File: src/rtl/mem_wb_pkg.sv
// ============================================================================
// Module  : mem_wb_pkg
// Purpose : Shared types and default widths for the MEM->WB pipeline register.
// Rev     : 1.0  initial release
// ============================================================================
`default_nettype none

package mem_wb_pkg;

    localparam int DATA_W     = 32;
    localparam int REG_ADDR_W = 5;
    localparam int PC_W       = 32;

    typedef struct packed {
        logic                  wb_en;
        logic                  mem_r_en;
        logic [DATA_W-1:0]     alu_result;
        logic [DATA_W-1:0]     mem_read_value;
        logic [REG_ADDR_W-1:0] dest;
        logic [PC_W-1:0]       pc;
    } mem_wb_payload_t;

    // Packed payload width for arbitrary parameterisations of the stage.
    function automatic int payload_width(input int data_w, input int reg_w, input int pc_w);
        return 2 + 2 * data_w + reg_w + pc_w;
    endfunction

endpackage

`default_nettype wire

File: src/rtl/mem_wb_skid.sv
// ============================================================================
// Module  : mem_wb_skid
// Purpose : Generic valid/ready payload register with flush; two-entry skid
//           form when MEM_WB_SKID_EN is defined, single register otherwise.
// Rev     : 1.0  initial release
// ============================================================================
`default_nettype none

module mem_wb_skid #(
    parameter int WIDTH = 8
) (
    input  logic             clk,
    input  logic             rst,
    input  logic             flush,
    input  logic             in_valid,
    output logic             in_ready,
    input  logic [WIDTH-1:0] in_data,
    output logic             out_valid,
    input  logic             out_ready,
    output logic [WIDTH-1:0] out_data
);

    logic             r_head_valid;
    logic [WIDTH-1:0] r_head_data;
    logic             w_head_free;
    logic             w_accept;

    assign w_head_free = !r_head_valid || out_ready;

`ifdef MEM_WB_SKID_EN
    logic             r_skid_valid;
    logic [WIDTH-1:0] r_skid_data;

    // Depends only on state, so WB backpressure never reaches MEM combinationally.
    assign in_ready = !r_skid_valid && !rst;
    assign w_accept = in_valid && in_ready;

    always_ff @(posedge clk) begin
        if (rst) begin
            r_head_valid <= 1'b0;
            r_head_data  <= '0;
            r_skid_valid <= 1'b0;
            r_skid_data  <= '0;
        end else if (flush) begin
            r_head_valid <= 1'b0;
            r_skid_valid <= 1'b0;
        end else if (w_head_free) begin
            if (r_skid_valid) begin
                r_head_valid <= 1'b1;
                r_head_data  <= r_skid_data;
                r_skid_valid <= 1'b0;
            end else if (w_accept) begin
                r_head_valid <= 1'b1;
                r_head_data  <= in_data;
            end else begin
                r_head_valid <= 1'b0;
            end
        end else if (w_accept) begin
            r_skid_valid <= 1'b1;
            r_skid_data  <= in_data;
        end
    end
`else
    assign in_ready = w_head_free && !rst;
    assign w_accept = in_valid && in_ready;

    always_ff @(posedge clk) begin
        if (rst) begin
            r_head_valid <= 1'b0;
            r_head_data  <= '0;
        end else if (flush) begin
            r_head_valid <= 1'b0;
        end else if (w_head_free) begin
            if (w_accept) begin
                r_head_valid <= 1'b1;
                r_head_data  <= in_data;
            end else begin
                r_head_valid <= 1'b0;
            end
        end
    end
`endif

    assign out_valid = r_head_valid;
    assign out_data  = r_head_data;

endmodule

`default_nettype wire

File: src/rtl/mem_wb_pipe_reg.sv
// ============================================================================
// Module  : mem_wb_pipe_reg
// Purpose : MEM->WB stage register with handshake, flush, write-back mux and
//           forwarding tap. Optional skid buffer via MEM_WB_SKID_EN.
// Rev     : 1.0  initial release
// ============================================================================
`default_nettype none

module mem_wb_pipe_reg #(
    parameter int DATA_W     = mem_wb_pkg::DATA_W,
    parameter int REG_ADDR_W = mem_wb_pkg::REG_ADDR_W,
    parameter int PC_W       = mem_wb_pkg::PC_W
) (
    input  logic                  clk,
    input  logic                  rst,
    input  logic                  flush,
    input  logic                  in_valid,
    output logic                  in_ready,
    input  logic                  WB_en_in,
    input  logic                  MEM_R_EN_in,
    input  logic [DATA_W-1:0]     ALU_result_in,
    input  logic [DATA_W-1:0]     MEM_read_value_in,
    input  logic [REG_ADDR_W-1:0] Dest_in,
    input  logic [PC_W-1:0]       PC_in,
    output logic                  out_valid,
    input  logic                  out_ready,
    output logic                  WB_en,
    output logic                  MEM_R_EN,
    output logic [DATA_W-1:0]     ALU_result,
    output logic [DATA_W-1:0]     MEM_read_value,
    output logic [REG_ADDR_W-1:0] Dest,
    output logic [PC_W-1:0]       PC,
    output logic [DATA_W-1:0]     wb_data,
    output logic                  wb_we,
    output logic                  fwd_en,
    output logic [REG_ADDR_W-1:0] fwd_dest,
    output logic [DATA_W-1:0]     fwd_data
);

    import mem_wb_pkg::*;

    localparam int c_PAY_W = payload_width(DATA_W, REG_ADDR_W, PC_W);

    logic [c_PAY_W-1:0] w_in_pay;
    logic [c_PAY_W-1:0] w_head_pay;

    assign w_in_pay = {WB_en_in, MEM_R_EN_in, ALU_result_in, MEM_read_value_in, Dest_in, PC_in};

    mem_wb_skid #(
        .WIDTH (c_PAY_W)
    ) u_buf (
        .clk       (clk),
        .rst       (rst),
        .flush     (flush),
        .in_valid  (in_valid),
        .in_ready  (in_ready),
        .in_data   (w_in_pay),
        .out_valid (out_valid),
        .out_ready (out_ready),
        .out_data  (w_head_pay)
    );

    assign {WB_en, MEM_R_EN, ALU_result, MEM_read_value, Dest, PC} = w_head_pay;

    assign wb_data  = MEM_R_EN ? MEM_read_value : ALU_result;
    assign wb_we    = out_valid && out_ready && WB_en;
    assign fwd_en   = out_valid && WB_en;
    assign fwd_dest = Dest;
    assign fwd_data = wb_data;

endmodule

`default_nettype wire

File: config.mk
export PLATFORM = ihp-sg13g2
export DESIGN_NAME = mem_wb_pipe_reg
export DESIGN_NICKNAME = d
export VERILOG_FILES = /design/src/rtl/mem_wb_pkg.sv /design/src/rtl/mem_wb_skid.sv /design/src/rtl/mem_wb_pipe_reg.sv
export SDC_FILE = /design/constraint.sdc
export NUM_CORES = 1
export LEC_CHECK = 0
export BUFFER_PORTS_ARGS = -buffer_cell sg13g2_buf_2
export CORE_UTILIZATION = 52
export DETAILED_ROUTE_END_ITERATION = 10
export PLACE_DENSITY = 0.91
export SKIP_CTS_REPAIR_TIMING = 1
export SYNTH_ARGS = -nofsm -noshare
export SYNTH_HDL_FRONTEND = slang
export SYNTH_HIERARCHICAL = 1
export SYNTH_SLANG_ARGS = --single-unit
File: constraint.sdc
create_clock -name clk -period 2 [get_ports clk]
set_clock_uncertainty 0.05 [all_clocks]
set_input_delay 0.6 -clock clk [delete_from_list [all_inputs] [get_ports clk]]
set_output_delay 0.6 -clock clk [all_outputs]
set_load 0.01 [all_outputs]
==> results of run 1 <==
-- registers in the layout (all words and copies together), names as in the netlist --
name	flops
u_buf/out_valid	1
u_buf/out_data	103
-- power groups by stage --
stage / logic (mW) / registers (mW) / clock network, mW
4_1_cts: 0.538 / 3.00 / 1.16
6_report: 0.540 / 3.00 / 1.14
3_3_place_gp: 0.522 / 3.02 / 0
2_1_floorplan: 0.311 / 3.04 / 0
3_5_place_dp: 0.536 / 3.03 / 0
5_1_grt: 0.578 / 3.01 / 1.24
-- routing by layer --
| metal | track usage | vias to the layer above |
|---|---|---|
| Metal1 | - | 2099 |
| Metal2 | 0.279 | 1784 |
| Metal3 | 0.147 | 34 |
| Metal4 | 0.00157 | 2 |
| Metal5 | 0 | - |
-- final cells by class --
class	count	area, um^2	area share
clock inverters	8	43.5	0.00343
flip-flops and latches	104	5090	0.402
repair buffers	325	2940	0.232
multi-input cells	246	3470	0.273
tie cells	104	755	0.0595
clock buffers	17	392	0.0309
-- how the worst max path moves through the flow --
stage	start	endpoint	cells past startpoint
2_1_floorplan	rst	in_ready	3
3_3_place_gp	out_ready	u_buf/out_data[48]$_SDFFE_PP0P_	7
3_5_place_dp	out_ready	u_buf/out_data[89]$_SDFFE_PP0P_	7
4_1_cts	u_buf/out_data[101]$_SDFFE_PP0P_	wb_data[3]	3
5_1_grt	u_buf/out_data[101]$_SDFFE_PP0P_	wb_data[3]	3
6_report	u_buf/out_data[101]$_SDFFE_PP0P_	wb_data[12]	3
-- cells by family (layout without fill, tap and decap cells) --
family / after synthesis / count (layout) / share of synthesized area
buf+inv: 65 / 350 / 0.104
flops: 104 / 104 / 0.533
mux: 135 / 135 / 0.257
other cells: 1 / 104 / 0.000759
simple gates: 111 / 111 / 0.106
-- placed cells by master, fill, tap and decap left out --
master and n:
sg13g2_buf_4 2, sg13g2_mux2_1 133, sg13g2_nor2_2 1, sg13g2_nand3b_1 1
sg13g2_and3_1 1, sg13g2_dfrbpq_1 104, sg13g2_nor2_1 2, sg13g2_mux2_2 2
sg13g2_tiehi 104, sg13g2_inv_1 8, sg13g2_buf_2 288, sg13g2_buf_8 19
sg13g2_buf_1 33, sg13g2_nor2b_1 105, sg13g2_and2_1 1
-- per-stage QoR --
stage | hold slack, ps | instance area (um^2)
2_1_floorplan | 339 | 10300
3_3_place_gp | 322 | 12300
3_5_place_dp | 325 | 12300
4_1_cts | 338 | 12700
5_1_grt | 356 | 12700
6_report | 336 | 12700
-- worst max-delay path, delay by kind of cell (launching register included) --
| kind | cells | cell delay [ps] |
|---|---|---|
| DFF | 1 | 290 |
| buffers and inverters | 2 | 360 |
| muxes | 1 | 230 |
==> metrics.txt, run 1 <==
# TYPE chip_impl_metric gauge
chip_impl_metric{name="cts_inserted_buffers",unit=""} 17
chip_impl_metric{name="grt_antenna_before_repair",unit=""} 0
chip_impl_metric{name="filler_cell_count",unit=""} 789
chip_impl_metric{name="clkSinkCount",unit=""} 104
chip_impl_info{name="synthTopCellsByCount",value="sg13g2_mux2_1 (133), sg13g2_nor2b_1 (105), sg13g2_dfrbpq_1 (104), sg13g2_buf_1 (47), sg13g2_buf_16 (12)"} 1
chip_impl_metric{name="final_layout_size_suffix_gt1_frac",unit=""} 0.388
chip_impl_metric{name="wire_per_inst",unit="um"} 28.5
chip_impl_metric{name="combinationalPowerShare",unit=""} 0.115
chip_impl_metric{name="grt_overflow",unit=""} 0
chip_impl_metric{name="power_per_cell_area",unit="mW/mm^2"} 369
chip_impl_info{name="r2r-start",value="u_buf/out_valid$_SDFFE_PP0P_"} 1
chip_impl_info{name="whs_endpoint",value="u_buf/out_data[5]$_SDFFE_PP0P_"} 1
chip_impl_metric{name="setup_tns",unit="ps"} 0
chip_impl_metric{name="start_util",unit=""} 0.536
chip_impl_metric{name="timing.fmax",unit="GHz"} 0.536
chip_impl_metric{name="nets",unit=""} 906
chip_impl_metric{name="cell_internal_pwr",unit="mW"} 3.87
chip_impl_metric{name="pwr-share-seq",unit=""} 0.641
chip_impl_metric{name="max_fanout_violation_count",unit=""} 1
chip_impl_metric{name="seq_area_frac_synth",unit=""} 0.533
chip_impl_metric{name="cts_max_path_buffers",unit=""} 2
chip_impl_metric{name="synth_seq_cells",unit=""} 104
chip_impl_metric{name="clock_group_share_of_total_power",unit=""} 0.244
chip_impl_info{name="critPathKind",value="reg -> out"} 1
chip_impl_metric{name="synth_cell_type_count",unit=""} 15
chip_impl_info{name="rsz0062_at_grt",value="false"} 1
chip_impl_metric{name="final_max_slew_viol_count",unit=""} 0
chip_impl_info{name="hold_removal_path_class",value="reg -> reg"} 1
chip_impl_metric{name="synth-warning-count",unit=""} 4
chip_impl_metric{name="insertion_delay",unit="ps"} 340
chip_impl_info{name="post_synth_main_area_contributors",value="sg13g2_dfrbpq_1 (53%), sg13g2_mux2_1 (25%), sg13g2_nor2b_1 (10%)"} 1
chip_impl_metric{name="area_growth_syn_to_layout",unit="%"} 32.7
chip_impl_metric{name="worstHoldPathCells",unit=""} 2
chip_impl_metric{name="path_clk_slew",unit="ps"} 40
chip_impl_metric{name="drt_first_iter_violations",unit=""} 204
chip_impl_metric{name="avg_synthesized_cell_area",unit="um^2"} 23.0
chip_impl_metric{name="die_h",unit="um"} 171
chip_impl_metric{name="syn-cell-area",unit="mm^2"} 0.00956
chip_impl_metric{name="worst_ir_drop_vdd",unit="mV"} 6.06
chip_impl_metric{name="p_leak",unit="nW"} 418
chip_impl_info{name="top_layer",value="Metal5"} 1
chip_impl_metric{name="worst_ep_arrival_time",unit="ps"} 1220
chip_impl_metric{name="place.detailed.instances",unit=""} 779
chip_impl_metric{name="grt_pass1_vias",unit=""} 4349
chip_impl_info{name="setup.worst_path.end_class",value="output port"} 1
chip_impl_metric{name="gpl.final_weighted_congestion",unit=""} 0.587
chip_impl_metric{name="finalCoreUtilization",unit=""} 0.711
chip_impl_metric{name="die_width",unit="um"} 171
chip_impl_metric{name="metal2Wirelength",unit="um"} 13500
chip_impl_metric{name="p_switching",unit="mW"} 0.812
chip_impl_metric{name="antenna_cells",unit=""} 0
chip_impl_info{name="synth_top_flop_cell",value="sg13g2_dfrbpq_1"} 1
chip_impl_metric{name="dp.final_hpwl",unit="um"} 19400
chip_impl_metric{name="quantity_of_i_o_buffers_inserted_on_ports",unit=""} 283
chip_impl_metric{name="ant_nets",unit=""} 0
chip_impl_metric{name="pre_cts_ws",unit="ps"} 322
chip_impl_metric{name="netlist_instances",unit=""} 416
chip_impl_info{name="worst_hold_startpoint",value="u_buf/out_data[5]$_SDFFE_PP0P_"} 1
chip_impl_metric{name="metal4RoutedLength",unit="um"} 261
chip_impl_metric{name="htree_num_levels",unit=""} 4
chip_impl_metric{name="final_cells",unit=""} 804
chip_impl_info{name="tritoncts",value="built"} 1
chip_impl_metric{name="rows",unit=""} 35
chip_impl_info{name="failed_checks",value="max-fanout violations"} 1
chip_impl_metric{name="timing.final.ws_setup",unit="ps"} 134
chip_impl_metric{name="gr-usage-all-layers",unit=""} 0.103
chip_impl_metric{name="final_min_period_over_clock_period",unit=""} 0.933
chip_impl_metric{name="totalPowerFinal",unit="mW"} 4.68
chip_impl_info{name="worst_path_max_delay_cell",value="sg13g2_dfrbpq_1"} 1
chip_impl_info{name="cp-start-kind",value="flip-flop"} 1
chip_impl_metric{name="metal3_length",unit="um"} 9150
chip_impl_metric{name="tap_cells",unit=""} 0
chip_impl_metric{name="hold_violations",unit=""} 0
chip_impl_metric{name="grt_first_pass_wirelength",unit="um"} 33200
chip_impl_metric{name="design.die.area",unit="mm^2"} 0.0291
chip_impl_metric{name="worstPathRequired",unit="ps"} 1350
chip_impl_info{name="yosysMostFrequentCell",value="sg13g2_mux2_1"} 1
chip_impl_metric{name="route.detailed.drc",unit=""} 0
chip_impl_info{name="clockRootBuffer",value="sg13g2_buf_4"} 1
chip_impl_metric{name="rr_worst_depth",unit=""} 6
chip_impl_info{name="largest_area_contributor_in_the_synthesized_netlist",value="sg13g2_dfrbpq_1"} 1
chip_impl_metric{name="io-pin-count",unit=""} 284
chip_impl_metric{name="core",unit="mm^2"} 0.0178
chip_impl_metric{name="slowest_delay",unit="ps"} 290
chip_impl_metric{name="synthDominantCellAreaShare",unit=""} 0.533
chip_impl_metric{name="max_slew.worst_pin.slew",unit="ps"} 225
chip_impl_metric{name="max_cap_viol_count",unit=""} 0
chip_impl_metric{name="worst-path-max-fanout",unit=""} 8
chip_impl_info{name="reg2reg_to",value="u_buf/out_data[56]$_SDFFE_PP0P_"} 1
chip_impl_metric{name="drt_first_pass_iters",unit=""} 4
chip_impl_info{name="outcome",value="finished with violations"} 1
chip_impl_metric{name="route.vias.total",unit=""} 3919
chip_impl_info{name="crit_chain",value="buf_1 > mux2_1 > buf_2"} 1
chip_impl_metric{name="setup_viol",unit=""} 0
chip_impl_metric{name="r2r_slack",unit="ps"} 720
chip_impl_metric{name="routed_via_density",unit=""} 4.87
chip_impl_metric{name="final_period_minus_worst_setup_slack",unit="ps"} 1870
chip_impl_metric{name="p_sw_frac",unit=""} 0.173
chip_impl_metric{name="max-slew-margin-rel",unit=""} 0.910
chip_impl_metric{name="drt_wirelength",unit="um"} 22900
chip_impl_metric{name="grt_max_degree",unit=""} 17
No activity file was read; power rests on OpenSTA's default activity.
==> inputs of run 2 (changes only) <==
--- a/config.mk
+++ b/config.mk
@@ -6,9 +6,10 @@
 export NUM_CORES = 1
 export LEC_CHECK = 0
 export BUFFER_PORTS_ARGS = -buffer_cell sg13g2_buf_2
-export CORE_UTILIZATION = 52
+export CORE_UTILIZATION = 53
+export CTS_BUF_LIST = sg13g2_buf_8
 export DETAILED_ROUTE_END_ITERATION = 10
-export PLACE_DENSITY = 0.91
+export PLACE_DENSITY = 0.93
 export SKIP_CTS_REPAIR_TIMING = 1
 export SYNTH_ARGS = -nofsm -noshare
 export SYNTH_HDL_FRONTEND = slang
==> run 2 against run 1 <==
Against the previous run: the run still ends with max-fanout violations unresolved; cell area grew 0.14%; via count up 2.1%; setup slack improved by 95 ps; first-iteration DRC count is 2.9% higher; fmax up 5.3%; utilization up 0.61 points; global-route usage about the same; wire length fell by 0.98%; flip-flop and latch count unchanged; critical endpoint is now fwd_data[26]; largest power group unchanged; highest routed layer is now Metal4.
==> metrics.txt, run 2 (synthesis gave the netlist of run 1 again) <==
# TYPE chip_impl_metric gauge
chip_impl_metric{name="metal4RoutedLength",unit="um"} 315
chip_impl_info{name="tritoncts",value="built"} 1
chip_impl_info{name="rsz0062_at_grt",value="false"} 1
chip_impl_metric{name="timing.fmax",unit="GHz"} 0.565
chip_impl_metric{name="grt_max_degree",unit=""} 17
chip_impl_metric{name="gr-usage-all-layers",unit=""} 0.104
chip_impl_metric{name="max-slew-margin-rel",unit=""} 0.840
chip_impl_info{name="hold_removal_path_class",value="reg -> reg"} 1
chip_impl_metric{name="io-pin-count",unit=""} 284
chip_impl_metric{name="nets",unit=""} 904
chip_impl_metric{name="max_slew.worst_pin.slew",unit="ps"} 400
chip_impl_metric{name="worstPathRequired",unit="ps"} 1350
chip_impl_metric{name="start_util",unit=""} 0.540
chip_impl_metric{name="rows",unit=""} 35
chip_impl_info{name="clockRootBuffer",value="sg13g2_buf_8"} 1
chip_impl_metric{name="drt_first_iter_violations",unit=""} 210
chip_impl_metric{name="metal3_length",unit="um"} 9180
chip_impl_metric{name="ant_nets",unit=""} 0
chip_impl_metric{name="wire_per_inst",unit="um"} 28.3
chip_impl_metric{name="setup_viol",unit=""} 0
chip_impl_metric{name="routed_via_density",unit=""} 4.99
chip_impl_metric{name="worst_ir_drop_vdd",unit="mV"} 4.66
chip_impl_metric{name="place.detailed.instances",unit=""} 777
chip_impl_info{name="setup.worst_path.end_class",value="output port"} 1
chip_impl_metric{name="grt_first_pass_wirelength",unit="um"} 33000
chip_impl_info{name="outcome",value="finished with violations"} 1
chip_impl_metric{name="pre_cts_ws",unit="ps"} 34.1
chip_impl_metric{name="core",unit="mm^2"} 0.0177
chip_impl_metric{name="dp.final_hpwl",unit="um"} 19100
chip_impl_metric{name="grt_antenna_before_repair",unit=""} 0
chip_impl_metric{name="quantity_of_i_o_buffers_inserted_on_ports",unit=""} 283
chip_impl_metric{name="worst-path-max-fanout",unit=""} 8
chip_impl_metric{name="insertion_delay",unit="ps"} 220
chip_impl_metric{name="worst_ep_arrival_time",unit="ps"} 1120
chip_impl_metric{name="max_fanout_violation_count",unit=""} 1
chip_impl_metric{name="area_growth_syn_to_layout",unit="%"} 32.9
chip_impl_info{name="failed_checks",value="max-fanout violations"} 1
chip_impl_metric{name="path_clk_slew",unit="ps"} 30
chip_impl_metric{name="timing.final.ws_setup",unit="ps"} 229
chip_impl_metric{name="tap_cells",unit=""} 0
chip_impl_info{name="cp-start-kind",value="flip-flop"} 1
chip_impl_metric{name="p_leak",unit="nW"} 416
chip_impl_info{name="critPathKind",value="reg -> out"} 1
chip_impl_metric{name="drt_first_pass_iters",unit=""} 4
chip_impl_metric{name="final_period_minus_worst_setup_slack",unit="ps"} 1770
chip_impl_metric{name="filler_cell_count",unit=""} 751
chip_impl_metric{name="finalCoreUtilization",unit=""} 0.717
chip_impl_metric{name="cts_inserted_buffers",unit=""} 17
chip_impl_metric{name="gpl.final_weighted_congestion",unit=""} 0.588
chip_impl_metric{name="drt_wirelength",unit="um"} 22700
chip_impl_metric{name="final_max_slew_viol_count",unit=""} 0
chip_impl_metric{name="power_per_cell_area",unit="mW/mm^2"} 369
chip_impl_metric{name="route.detailed.drc",unit=""} 0
chip_impl_metric{name="htree_num_levels",unit=""} 4
chip_impl_info{name="final_common_cell",value="sg13g2_buf_2"} 1
chip_impl_metric{name="fin_hold_ws",unit="ps"} 336
chip_impl_metric{name="clkSinkCount",unit=""} 104
chip_impl_metric{name="route.vias.total",unit=""} 4000
chip_impl_info{name="worst_path_max_delay_cell",value="sg13g2_dfrbpq_1"} 1
chip_impl_metric{name="max_cap_viol_count",unit=""} 0
chip_impl_metric{name="final_cells",unit=""} 802
chip_impl_metric{name="register_area",unit="mm^2"} 0.00509
chip_impl_metric{name="final_min_period_over_clock_period",unit=""} 0.886
chip_impl_metric{name="antenna_cells",unit=""} 0
chip_impl_metric{name="hold_violations",unit=""} 0
chip_impl_metric{name="cts_max_path_buffers",unit=""} 2
chip_impl_metric{name="setup_tns",unit="ps"} 0
chip_impl_info{name="most-common-layout-cells",value="sg13g2_buf_2 (289), sg13g2_mux2_1 (133), sg13g2_nor2b_1 (105), sg13g2_dfrbpq_1 (104), sg13g2_tiehi (104)"} 1
chip_impl_info{name="crit_chain",value="buf_4 > buf_8 > mux2_1 > buf_2"} 1
chip_impl_metric{name="grt_overflow",unit=""} 0
chip_impl_metric{name="slowest_delay",unit="ps"} 290
chip_impl_metric{name="die_h",unit="um"} 169
chip_impl_metric{name="final_layout_size_suffix_gt1_frac",unit=""} 0.394
chip_impl_metric{name="grt_pass1_vias",unit=""} 4308
chip_impl_metric{name="metal2Wirelength",unit="um"} 13200
chip_impl_metric{name="design.die.area",unit="mm^2"} 0.0287
chip_impl_metric{name="multi_input_gate_area",unit="mm^2"} 0.00347
chip_impl_metric{name="die_width",unit="um"} 169
chip_impl_metric{name="largest_register_ff_count",unit=""} 103
-- run 2: final timing paths --
| path | startpoint | to | slack, ps | cells past startpoint |
|---|---|---|---|---|
| worst min-delay path | u_buf/out_data[4]$_SDFFE_PP0P_ | u_buf/out_data[4]$_SDFFE_PP0P_ | 340 | 2 |
| worst max-delay path | u_buf/out_data[101]$_SDFFE_PP0P_ | fwd_data[26] | 230 | 4 |
| worst min register to register | u_buf/out_data[4]$_SDFFE_PP0P_ | u_buf/out_data[4]$_SDFFE_PP0P_ | 340 | 2 |
| worst max register to register | u_buf/out_valid$_SDFFE_PP0P_ | u_buf/out_data[37]$_SDFFE_PP0P_ | 470 | 6 |
-- run 2: critical path, delay by kind of cell (launching register included) --
kind / cells / cell delay [ps]
buf+inv: 3 / 420
flops: 1 / 290
mux: 1 / 180
-- run 2: power by group --
group          total [mW]  internal (mW)  switching, mW
combinational       0.544          0.308          0.235
clock                1.14          0.632          0.508
sequential           3.00           2.95         0.0512
-- run 2: layout make-up --
cell class,count,share of cell area
flip-flops and latches,104,0.401
clock inverters,8,0.00343
clock buffers,17,0.0316
multi-input cells,246,0.273
tie cells,104,0.0594
repair buffers,323,0.232
-- run 2: per-stage QoR --
step                      power (mW)  cell area (um^2)
final                           4.69             12700
after global routing            4.82             12700
after CTS                       4.71             12700
after detailed placement        3.57             12300
after global placement          3.55             12300
after floorplan                 3.35             10300
-- run 2: layer usage --
metal,vias to the layer above,GRT usage,part of all wire
Metal2,1854,0.279,0.58
Metal5,-,0,0
Metal1,2097,-,-
Metal4,0,0.00159,0.014
Metal3,49,0.148,0.40
==> inputs of run 3 (changes only) <==
--- a/config.mk
+++ b/config.mk
@@ -6,10 +6,10 @@
 export NUM_CORES = 1
 export LEC_CHECK = 0
 export BUFFER_PORTS_ARGS = -buffer_cell sg13g2_buf_2
-export CORE_UTILIZATION = 53
-export CTS_BUF_LIST = sg13g2_buf_8
+export CORE_ASPECT_RATIO = 1.2
+export CORE_UTILIZATION = 52
 export DETAILED_ROUTE_END_ITERATION = 10
-export PLACE_DENSITY = 0.93
+export PLACE_DENSITY = 0.91
 export SKIP_CTS_REPAIR_TIMING = 1
 export SYNTH_ARGS = -nofsm -noshare
 export SYNTH_HDL_FRONTEND = slang
==> run 3 against run 2 <==
Against the previous run: cell area grew 2.4%; clock power grew 59%; clock-buffer cell count is the same; setup slack lost 88 ps; sequential power is essentially flat; largest power group unchanged; the run still ends with max-fanout violations unresolved; die area grew 1.7%.
==> metrics.txt, run 3 (synthesis gave the netlist of run 1 again) <==
# TYPE chip_impl_metric gauge
chip_impl_metric{name="grt_pass1_vias",unit=""} 4289
chip_impl_metric{name="worstPathRequired",unit="ps"} 1350
chip_impl_metric{name="p_sw_frac",unit=""} 0.165
chip_impl_metric{name="worst-path-max-fanout",unit=""} 8
chip_impl_metric{name="combinationalPowerShare",unit=""} 0.101
chip_impl_metric{name="antenna_cells",unit=""} 0
chip_impl_metric{name="cts_inserted_buffers",unit=""} 17
chip_impl_metric{name="setup_viol",unit=""} 0
chip_impl_metric{name="path_clk_slew",unit="ps"} 30
chip_impl_metric{name="pwr-share-seq",unit=""} 0.561
chip_impl_metric{name="drt_first_pass_iters",unit=""} 4
chip_impl_metric{name="drt_first_iter_violations",unit=""} 175
chip_impl_metric{name="max-slew-margin-rel",unit=""} 0.909
chip_impl_metric{name="totalPowerFinal",unit="mW"} 5.35
chip_impl_info{name="failed_checks",value="max-fanout violations"} 1
chip_impl_metric{name="timing.fmax",unit="GHz"} 0.538
chip_impl_metric{name="drt_wirelength",unit="um"} 23300
chip_impl_metric{name="route.vias.total",unit=""} 4038
chip_impl_metric{name="hold_violations",unit=""} 0
chip_impl_info{name="tritoncts",value="built"} 1
chip_impl_metric{name="clkSinkCount",unit=""} 104
chip_impl_metric{name="worst_ep_arrival_time",unit="ps"} 1210
chip_impl_metric{name="dp.final_hpwl",unit="um"} 19400
chip_impl_info{name="outcome",value="finished with violations"} 1
chip_impl_metric{name="core",unit="mm^2"} 0.0177
chip_impl_metric{name="area_growth_syn_to_layout",unit="%"} 36.1
chip_impl_metric{name="finish.instance_area",unit="mm^2"} 0.0130
chip_impl_metric{name="slowest_delay",unit="ps"} 310
chip_impl_metric{name="gpl.final_weighted_congestion",unit=""} 0.617
chip_impl_metric{name="placed_area",unit="mm^2"} 0.0122
chip_impl_metric{name="cts_max_path_buffers",unit=""} 2
chip_impl_metric{name="die_width",unit="um"} 159
chip_impl_metric{name="p_switching",unit="mW"} 0.885
chip_impl_metric{name="routed_via_density",unit=""} 5.02
chip_impl_metric{name="htree_num_levels",unit=""} 4
chip_impl_info{name="cp-start-kind",value="flip-flop"} 1
chip_impl_metric{name="die_h",unit="um"} 184
chip_impl_metric{name="grt_first_pass_wirelength",unit="um"} 33800
chip_impl_metric{name="grt_max_degree",unit=""} 17
chip_impl_metric{name="start_util",unit=""} 0.540
chip_impl_info{name="worst_path_max_delay_cell",value="sg13g2_dfrbpq_1"} 1
chip_impl_metric{name="final_period_minus_worst_setup_slack",unit="ps"} 1860
chip_impl_metric{name="cell_internal_pwr",unit="mW"} 4.47
chip_impl_metric{name="insertion_delay",unit="ps"} 290
chip_impl_info{name="final_common_cell",value="sg13g2_buf_2"} 1
chip_impl_metric{name="route.detailed.drc",unit=""} 0
chip_impl_info{name="hold_removal_path_class",value="reg -> reg"} 1
chip_impl_info{name="rsz0062_at_grt",value="false"} 1
chip_impl_info{name="critPathKind",value="reg -> out"} 1
chip_impl_metric{name="final_max_slew_viol_count",unit=""} 0
chip_impl_metric{name="wire_per_inst",unit="um"} 28.9
chip_impl_metric{name="quantity_of_i_o_buffers_inserted_on_ports",unit=""} 283
chip_impl_metric{name="final_layout_size_suffix_gt1_frac",unit=""} 0.384
chip_impl_metric{name="largest_register_ff_count",unit=""} 103
chip_impl_info{name="crit_top_cell",value="sg13g2_buf_2"} 1
chip_impl_metric{name="nets",unit=""} 906
chip_impl_metric{name="clock_group_share_of_total_power",unit=""} 0.338
chip_impl_metric{name="worst_ir_drop_vdd",unit="mV"} 12.9
chip_impl_metric{name="setup_tns",unit="ps"} 0
chip_impl_metric{name="grt_antenna_before_repair",unit=""} 0
chip_impl_info{name="cpLargestDelayFamily",value="buffers and inverters"} 1
chip_impl_metric{name="tap_cells",unit=""} 0
chip_impl_info{name="setup.worst_path.end_class",value="output port"} 1
chip_impl_metric{name="power_per_cell_area",unit="mW/mm^2"} 411
chip_impl_metric{name="gr-usage-all-layers",unit=""} 0.105
chip_impl_metric{name="total_buffers_and_inverters_traversed_by_the_critical_path",unit=""} 3
chip_impl_metric{name="design.die.area",unit="mm^2"} 0.0291
chip_impl_metric{name="io-pin-count",unit=""} 284
chip_impl_metric{name="ant_nets",unit=""} 0
chip_impl_metric{name="max_fanout_violation_count",unit=""} 1
chip_impl_metric{name="final_min_period_over_clock_period",unit=""} 0.929
chip_impl_info{name="crit_chain",value="buf_8 > buf_2 > mux2_1 > buf_2"} 1
chip_impl_metric{name="max_slew.worst_pin.slew",unit="ps"} 228
chip_impl_info{name="most-common-layout-cells",value="sg13g2_buf_2 (286), sg13g2_mux2_1 (133), sg13g2_nor2b_1 (105), sg13g2_dfrbpq_1 (104), sg13g2_tiehi (104)"} 1
chip_impl_metric{name="grt_overflow",unit=""} 0
chip_impl_info{name="clockRootBuffer",value="sg13g2_buf_8"} 1
chip_impl_metric{name="p_leak",unit="nW"} 407
chip_impl_metric{name="rows",unit=""} 38
chip_impl_metric{name="max_cap_viol_count",unit=""} 0
-- run 3: cell count changes in the layout (fill, tap and decap cells not counted) --
cell	before	now
sg13g2_buf_8	20	2
sg13g2_buf_16	0	16
sg13g2_buf_1	27	36
sg13g2_buf_2	289	286
sg13g2_buf_4	4	2
-- run 3: power groups by stage --
stage               clock (mW)  sequential (mW)  combinational (mW)
floorplan                    0             3.04               0.311
global placement             0             3.02               0.518
detailed placement           0             3.03               0.533
CTS                       1.83             3.00               0.538
global route              1.91             3.01               0.576
finish                    1.81             3.00               0.539
-- run 3: stage by stage --
stage               worst slack (ps)  utilization  std cells  hold WS, ps
global route                    70.6        0.735        804          340
detailed placement               267        0.690        779          325
global placement                 297        0.690        779          322
CTS                              111        0.735        804          334
finish                           141        0.735        804          330
floorplan                        440            -        519          339
-- run 3: path summary, 6_finish.rpt --
path,startpoint,endpoint,slack [ps],cells after the start
max,u_buf/out_data[101]$_SDFFE_PP0P_,wb_data[8],140,4
min,u_buf/out_data[14]$_SDFFE_PP0P_,u_buf/out_data[14]$_SDFFE_PP0P_,330,2
max reg2reg,u_buf/out_valid$_SDFFE_PP0P_,u_buf/out_data[79]$_SDFFE_PP0P_,660,6
min reg2reg,u_buf/out_data[14]$_SDFFE_PP0P_,u_buf/out_data[14]$_SDFFE_PP0P_,330,2
-- run 3: routing by layer --
metal	routed length (um)	part of all wire	vias up	GRT usage
Metal5	0	0	-	0
Metal4	439	0.019	0	0.00125
Metal3	9420	0.41	78	0.153
Metal2	13400	0.58	1851	0.283
Metal1	-	-	2109	-
-- run 3: final cells by class --
class / instances / area [um^2]
Clock buffer: 17 / 749
Clock inverter: 8 / 43.5
Fill cell: 720 / 4700
Multi-Input combinational cell: 246 / 3470
Sequential cell: 104 / 5090
Tie cell: 104 / 755
Timing Repair Buffer: 325 / 2910
-- run 3: worst reg2reg max path: stages, from the launching register on --
cell,delay (ps)
sg13g2_dfrbpq_1,210
sg13g2_nor2b_1,160
sg13g2_nand3b_1,120
sg13g2_buf_4,120
sg13g2_buf_2,140
sg13g2_buf_1,220
sg13g2_mux2_1,210
